===== config.mk =====
export PLATFORM = ihp-sg13g2
export DESIGN_NAME = out_capture_tx
export DESIGN_NICKNAME = d
export VERILOG_FILES = /design/src/rtl/out_capture_pkg.sv /design/src/rtl/sync_fifo.sv /design/src/rtl/out_capture_tx.sv
export SDC_FILE = /design/constraint.sdc
export NUM_CORES = 1
export LEC_CHECK = 0
export BUFFER_PORTS_ARGS = -buffer_cell sg13g2_buf_1
export CAP_MARGIN = 5
export CORE_MARGIN = 24
export CORE_UTILIZATION = 61
export CTS_CLUSTER_SIZE = 5
export DETAILED_ROUTE_END_ITERATION = 8
export GPL_TIMING_DRIVEN = 0
export HOLD_SLACK_MARGIN = 0.05
export PLACE_DENSITY = 0.81
export SYNTH_ARGS = -nofsm -noshare
export SYNTH_HDL_FRONTEND = slang
export SYNTH_HIERARCHICAL = 1
export SYNTH_SLANG_ARGS = --single-unit
export TNS_END_PERCENT = 10

===== constraint.sdc =====
create_clock -name clk -period 2.1 [get_ports clk]
set_input_delay 0.105 -clock clk [delete_from_list [all_inputs] [get_ports clk]]
set_output_delay 0.105 -clock clk [all_outputs]
set_load 0.05 [all_outputs]

===== src/rtl/out_capture_pkg.sv =====
`default_nettype none
// ============================================================================
// Module   : out_capture_pkg
// Purpose  : Shared types and constants for the output capture / serial
//            transmit stage.
// Contents : tx_state_t    - transmitter FSM state encoding
//            FRAME_BITS    - bits per 8N1 frame (start + 8 data + stop)
//            DATA_BITS     - data bits per frame
//            TX_IDLE_LEVEL - line level while idle / during stop bit
// Revision : 1.0 - initial release
// ============================================================================
package out_capture_pkg;

  typedef enum logic [1:0] {
    IDLE  = 2'd0,
    START = 2'd1,
    DATA  = 2'd2,
    STOP  = 2'd3
  } tx_state_t;

  localparam int   FRAME_BITS    = 10;
  localparam int   DATA_BITS     = FRAME_BITS - 2;
  localparam logic TX_IDLE_LEVEL = 1'b1;

endpackage
`default_nettype wire


===== src/rtl/sync_fifo.sv =====
`default_nettype none
// ============================================================================
// Module   : sync_fifo
// Purpose  : Single-clock FIFO with a combinational head. A push into a full
//            FIFO is accepted when a pop happens on the same edge.
// Ports    : clk       - clock, rising edge
//            rst       - asynchronous active-low reset (pointers/count only)
//            push      - write request
//            push_data - write data
//            pop       - read request (ignored when empty)
//            pop_data  - current head entry (combinational)
//            count     - occupancy, 0..DEPTH
//            full      - count == DEPTH
//            empty     - count == 0
// Revision : 1.0 - initial release
// ============================================================================
module sync_fifo #(
  parameter int WIDTH = 8,
  parameter int DEPTH = 8
) (
  input  logic                     clk,
  input  logic                     rst,
  input  logic                     push,
  input  logic [WIDTH-1:0]         push_data,
  input  logic                     pop,
  output logic [WIDTH-1:0]         pop_data,
  output logic [$clog2(DEPTH):0]   count,
  output logic                     full,
  output logic                     empty
);

  localparam int            AW      = $clog2(DEPTH);
  localparam logic [AW:0]   DEPTH_C = (AW+1)'(DEPTH);

  logic [WIDTH-1:0] mem_q [DEPTH];
  logic [AW-1:0]    wr_ptr_q, wr_ptr_d;
  logic [AW-1:0]    rd_ptr_q, rd_ptr_d;
  logic [AW:0]      count_q, count_d;
  logic             do_push, do_pop;

  assign full     = (count_q == DEPTH_C);
  assign empty    = (count_q == '0);
  assign count    = count_q;
  assign pop_data = mem_q[rd_ptr_q];

  // When full, the slot being written is the one being popped this edge;
  // the popped value has already been consumed from the combinational head.
  assign do_pop  = pop && !empty;
  assign do_push = push && (!full || do_pop);

  always_comb begin
    wr_ptr_d = wr_ptr_q;
    rd_ptr_d = rd_ptr_q;
    count_d  = count_q;
    if (do_push) wr_ptr_d = wr_ptr_q + AW'(1);
    if (do_pop)  rd_ptr_d = rd_ptr_q + AW'(1);
    if (do_push && !do_pop)      count_d = count_q + (AW+1)'(1);
    else if (!do_push && do_pop) count_d = count_q - (AW+1)'(1);
  end

  always_ff @(posedge clk or negedge rst) begin
    if (!rst) begin
      wr_ptr_q <= '0;
      rd_ptr_q <= '0;
      count_q  <= '0;
    end else begin
      wr_ptr_q <= wr_ptr_d;
      rd_ptr_q <= rd_ptr_d;
      count_q  <= count_d;
    end
  end

  // Storage is not reset: entries are only visible through count/pointers.
  always_ff @(posedge clk) begin
    if (do_push) mem_q[wr_ptr_q] <= push_data;
  end

endmodule
`default_nettype wire


===== src/rtl/out_capture_tx.sv =====
`default_nettype none
// ============================================================================
// Module   : out_capture_tx
// Purpose  : Samples the processor result bus, queues changed (or all)
//            values in a FIFO and transmits them as 8N1 frames, LSB first.
// Ports    : clk        - clock, rising edge
//            rst        - asynchronous active-low reset
//            data_in    - processor result bus
//            en         - capture enable
//            tx         - serial line, idle high (registered)
//            busy       - frame in progress (registered)
//            overflow   - sticky dropped-push flag
//            fifo_count - FIFO occupancy (registered)
// Revision : 1.0 - initial release
// ============================================================================
module out_capture_tx
  import out_capture_pkg::*;
#(
  parameter int CLKS_PER_BIT = 4,
  parameter int FIFO_DEPTH   = 8,
  parameter int CAPTURE_ALL  = 0
) (
  input  logic                          clk,
  input  logic                          rst,
  input  logic [7:0]                    data_in,
  input  logic                          en,
  output logic                          tx,
  output logic                          busy,
  output logic                          overflow,
  output logic [$clog2(FIFO_DEPTH):0]   fifo_count
);

  localparam int            BW        = $clog2(CLKS_PER_BIT);
  localparam logic [BW-1:0] BAUD_LAST = BW'(CLKS_PER_BIT - 1);
  localparam logic [2:0]    BIT_LAST  = 3'(DATA_BITS - 1);

  tx_state_t    state_q, state_d;
  logic [BW-1:0] baud_q, baud_d;
  logic [2:0]   bit_q, bit_d;
  logic [7:0]   shift_q, shift_d;
  logic         tx_q, tx_d;
  logic         busy_q, busy_d;
  logic         overflow_q, overflow_d;
  logic [7:0]   last_q, last_d;
  logic         have_last_q, have_last_d;

  logic         push_req, pop;
  logic [7:0]   head;
  logic         fifo_full, fifo_empty;

  sync_fifo #(
    .WIDTH (8),
    .DEPTH (FIFO_DEPTH)
  ) u_fifo (
    .clk       (clk),
    .rst       (rst),
    .push      (push_req),
    .push_data (data_in),
    .pop       (pop),
    .pop_data  (head),
    .count     (fifo_count),
    .full      (fifo_full),
    .empty     (fifo_empty)
  );

  // Change detector. A disabled edge breaks the sample history, so the first
  // sample after re-enabling is always pushed.
  always_comb begin
    push_req    = 1'b0;
    last_d      = last_q;
    have_last_d = 1'b0;
    if (en) begin
      push_req    = (CAPTURE_ALL != 0) || !have_last_q || (data_in != last_q);
      last_d      = data_in;
      have_last_d = 1'b1;
    end
    overflow_d = overflow_q | (push_req & fifo_full & ~pop);
  end

  // Transmit FSM. tx/busy are derived from the next state so they are
  // registered together with it.
  always_comb begin
    state_d = state_q;
    baud_d  = baud_q;
    bit_d   = bit_q;
    shift_d = shift_q;
    pop     = 1'b0;
    unique case (state_q)
      IDLE: begin
        if (!fifo_empty) begin
          pop     = 1'b1;
          shift_d = head;
          bit_d   = '0;
          baud_d  = '0;
          state_d = START;
        end
      end
      START: begin
        if (baud_q == BAUD_LAST) begin
          baud_d  = '0;
          state_d = DATA;
        end else begin
          baud_d = baud_q + BW'(1);
        end
      end
      DATA: begin
        if (baud_q == BAUD_LAST) begin
          baud_d  = '0;
          shift_d = {1'b0, shift_q[7:1]};
          bit_d   = bit_q + 3'd1;
          if (bit_q == BIT_LAST) state_d = STOP;
        end else begin
          baud_d = baud_q + BW'(1);
        end
      end
      STOP: begin
        if (baud_q == BAUD_LAST) begin
          baud_d = '0;
          if (!fifo_empty) begin
            pop     = 1'b1;
            shift_d = head;
            bit_d   = '0;
            state_d = START;
          end else begin
            state_d = IDLE;
          end
        end else begin
          baud_d = baud_q + BW'(1);
        end
      end
      default: state_d = IDLE;
    endcase

    unique case (state_d)
      START:   tx_d = 1'b0;
      DATA:    tx_d = shift_d[0];
      default: tx_d = TX_IDLE_LEVEL;
    endcase
    busy_d = (state_d != IDLE);
  end

  always_ff @(posedge clk or negedge rst) begin
    if (!rst) begin
      state_q     <= IDLE;
      baud_q      <= '0;
      bit_q       <= '0;
      shift_q     <= '0;
      tx_q        <= TX_IDLE_LEVEL;
      busy_q      <= 1'b0;
      overflow_q  <= 1'b0;
      last_q      <= '0;
      have_last_q <= 1'b0;
    end else begin
      state_q     <= state_d;
      baud_q      <= baud_d;
      bit_q       <= bit_d;
      shift_q     <= shift_d;
      tx_q        <= tx_d;
      busy_q      <= busy_d;
      overflow_q  <= overflow_d;
      last_q      <= last_d;
      have_last_q <= have_last_d;
    end
  end

  assign tx       = tx_q;
  assign busy     = busy_q;
  assign overflow = overflow_q;

endmodule
`default_nettype wire


==> impl_results.md <==
* Status: finished with violations
* Failing checks: fanout limit
* Top_reg_cell synth: dfrbpq_1
* Post-route DRC violation count at 0
* Initial detailed-routing violation count at between 150 and 200
* Layout cell share with drive strength beyond 1 at about a tenth
* H-tree depth at 4
* Vias/cell at about 6.2
* Crit path to: u_fifo/mem_q[0][5]
* Simple-gate portion of the synthesized area at ~8.4%
* CP max FO at 8
* Max clock buf depth at 2
* Peak VDD IR at 6.64 mV
* Most frequent cells in the layout: dfrbpq_1, mux2_1, tiehi
* Final core utilization at 73.3%
* Critical path class: input pin to flop
* Initial Util at 62.9%
* Reg-to-reg startpoint: u_fifo/count[0]
* Sw Pwr at 0.00181 W
* GRT Overall Usage at 7.30%
* Netlist Area Pre-Place at 8880 sq um
* Logic pwr share at a little under a third
* Core area at roughly 14000 sq um
* Switching share of power at 24.2%
* Maximum Capacitance Violations at 0
* Drt first pass iters at 4
* Minimum hold slack at 0.0963 ns
* Compound-cell area share of the yosys netlist at between 4 and 5%
* Reg2Reg Depth at 16
* CTS root buffer: buf_4
* Commonest non-fill, non-tap cell in the layout: dfrbpq_1
* Metal4 routed WL at 401 um
* Worst r2r dst: u_fifo/mem_q[1][2]
* Slew HR at 85.7%
* Pwr Density at approximately 720 nW/um^2
* P_leak at 313 nW
* Yosys cell types at 34
* HPWL after DPL at 10500 um
* Worst skew pair latency at between 0.3 and 0.4 ns
* Grt ovf at 0
* Synth Register Bits at 101
* Sink Count at 101
* WL Metal2 at 7670 um
* First-pass GRT wire length at 23500 um
* Antenna fix cells at 0
* Syn avg cell area at roughly 24 sq um
* Wire length per cell at 28.3 um
* Hold Vio Cnt, Final at 0
* Seq/Total Area, Yosys at 55.7%
* Yosys warnings at 4
* Vias in the first global route at between 3000 and 4000
* Xor/xnor share of the synthesized area at a little under 3%
* Maximum clock frequency at ~0.52 GHz
* Via count at 3200
* Initial antenna violation count at 0
* CP arrival at 2.16 ns
* Type of origin of the critical path: input pin
* Metal3 WL at 6520 um
* Final setup violation count at 0
* IO Pins at 18
* CTS tree: built
* Row count at 31
* Largest net degree at the start of global routing at 17
* Worst reg-to-reg setup slack at 0.17 ns
* Crit path time final at around 1.9 ns
* Tapcells at 0
* Worst slew pin tran at 0.359 ns
* Port Buffers at 17
* Die width at 169 um
* Sequential power share at 54.8%
* DP Area at 9680 sq um
* Clock-pin slew on the worst setup and hold paths at 0.04 ns
* CTS buffer count at 17
* Max-fanout violation count at 1
* GPL Wtd Cong at 0.473
* Area grow syn2layout at 16.5%
* Worst EP required at 2.32 ns
* Die footprint at 28400 sq um
* Antenna Nets Post-Route at 0
* WL final at 14600 um
* Slew Viols, Final at 0
* Largest family of logic cells by synthesized area: multiplexers
* Multiplexer area fraction after synthesis at 23.4%
* Clk_skew at 0.00556 ns
* Clk pwr share at 14.1%
* Crit end category: flop
* Nets@finish at 518
* Min-delay worst type: input pin to async pin
* Cells after synthesis at between 300 and 400
* Crit share post-route at between 90 and 100%
* Die span in y at 169 um
* Critical Path Start: data_in[2]
* P_int at roughly 0.0057 W
* RSZ-0062 raised after global routing: no
* Cell area after layout at around 10000 sq um
==> critical path, stage by stage <==
cell	delay (ns)
dlygate4sd3_1	0.35
buf_1	0.11
buf_1	0.19
xor2_1	0.18
nor4_1	0.08
and4_1	0.13
nor2b_1	0.16
inv_1	0.12
nor2_1	0.18
and3_1	0.17
buf_2	0.19
mux2_1	0.20
==> layer usage <==
metal	vias up	track usage [%]	part of all wire, %
Metal1	1660	-	-
Metal2	1487	18.0	53
Metal3	53	11.6	45
Metal4	0	0.299	2.7
Metal5	-	0	0
==> flip-flops by register name, indices dropped and copies added (netlist names) <==
signal           count
u_fifo/wr_ptr_q      3
overflow             1
bit_q                3
busy                 1
u_fifo/rd_ptr_q      3
have_last_q          1
u_fifo/mem_q        64
last_q               8
baud_q               2
tx                   1
shift_q              8
state_q              2
u_fifo/count         4
==> kinds of logic (layout without fill, tap and decap cells) <==
logic type / Yosys count / count (layout)
DFF: 101 / 101
muxes: 97 / 97
and+or+nand+nor: 78 / 78
AOI/OAI and AO/OA: 37 / 37
buffers and inverters: 35 / 121
xor gates and xnor gates: 18 / 18
other: 1 / 64
==> final cells by class <==
type / instances / area [sq um]
Timing Repair Buffer: 58 / 543
Fill cell: 573 / 3770
Clock buffer: 17 / 392
Inverter: 13 / 76.2
Tie cell: 64 / 464
Sequential cell: 101 / 4950
Buffer: 22 / 386
Multi-Input combinational cell: 230 / 3480
Clock inverter: 11 / 59.9
==> stage by stage <==
step / setup WS [ns] / instances / TNS [ns] / power (W)
5_1_grt: 0.00483 / 516 / 0 / 0.00787
2_1_floorplan: 0.0599 / 430 / 0 / 0.00582
4_1_cts: 0.00166 / 516 / 0 / 0.00751
6_report: 0.161 / 516 / 0 / 0.00750
3_3_place_gp: 0.0239 / 447 / 0 / 0.00625
3_5_place_dp: -0.712 / 477 / -43.10 / 0.00640
==> worst min path at each step <==
stage / endpoint / slack, ns / cells past startpoint
5_1_grt: u_fifo/rd_ptr_q[2] / 0.08 / 2
3_5_place_dp: have_last_q / 0.21 / 1
4_1_cts: u_fifo/rd_ptr_q[2] / 0.08 / 2
6_report: u_fifo/rd_ptr_q[2] / 0.1 / 2
2_1_floorplan: have_last_q / 0.14 / 0
3_3_place_gp: have_last_q / 0.20 / 1
==> synthesized netlist by cell type, types with 6 or more instances <==
library cell    n  share of area, %
nand2_1        18               1.5
xnor2_1        10               1.6
mux2_1         81                17
dfrbpq_1      101                56
o21ai_1        13               1.3
buf_8           9               2.4
nor2_1          9              0.74
inv_1          13              0.80
xor2_1          8               1.3
nand3_1        14               1.4
a22oi_1        12               1.5
nand4_1         6              0.74
mux4_1         16               6.9
a21oi_1         6              0.61
==> power by group through the flow <==
stage                     registers, W  clock network, W  logic [W]
after global routing           0.00419           0.00115    0.00253
after detailed placement       0.00414                 0    0.00226
after floorplan                0.00408                 0    0.00174
after CTS                      0.00411           0.00108    0.00231
after global placement         0.00410                 0    0.00215
final                          0.00411           0.00106    0.00233
==> what timing repair did <==
action                                 4_1_cts  5_1_grt
cloned                                       0        0
setup buffers                                3        1
setup endpoints to repair                   77       50
resized for setup                            7        7
pin swaps                                    3        1
hold buffers                                 9        0
endpoints found under the hold margin       17        0
No activity file was read; power rests on OpenSTA's default activity.
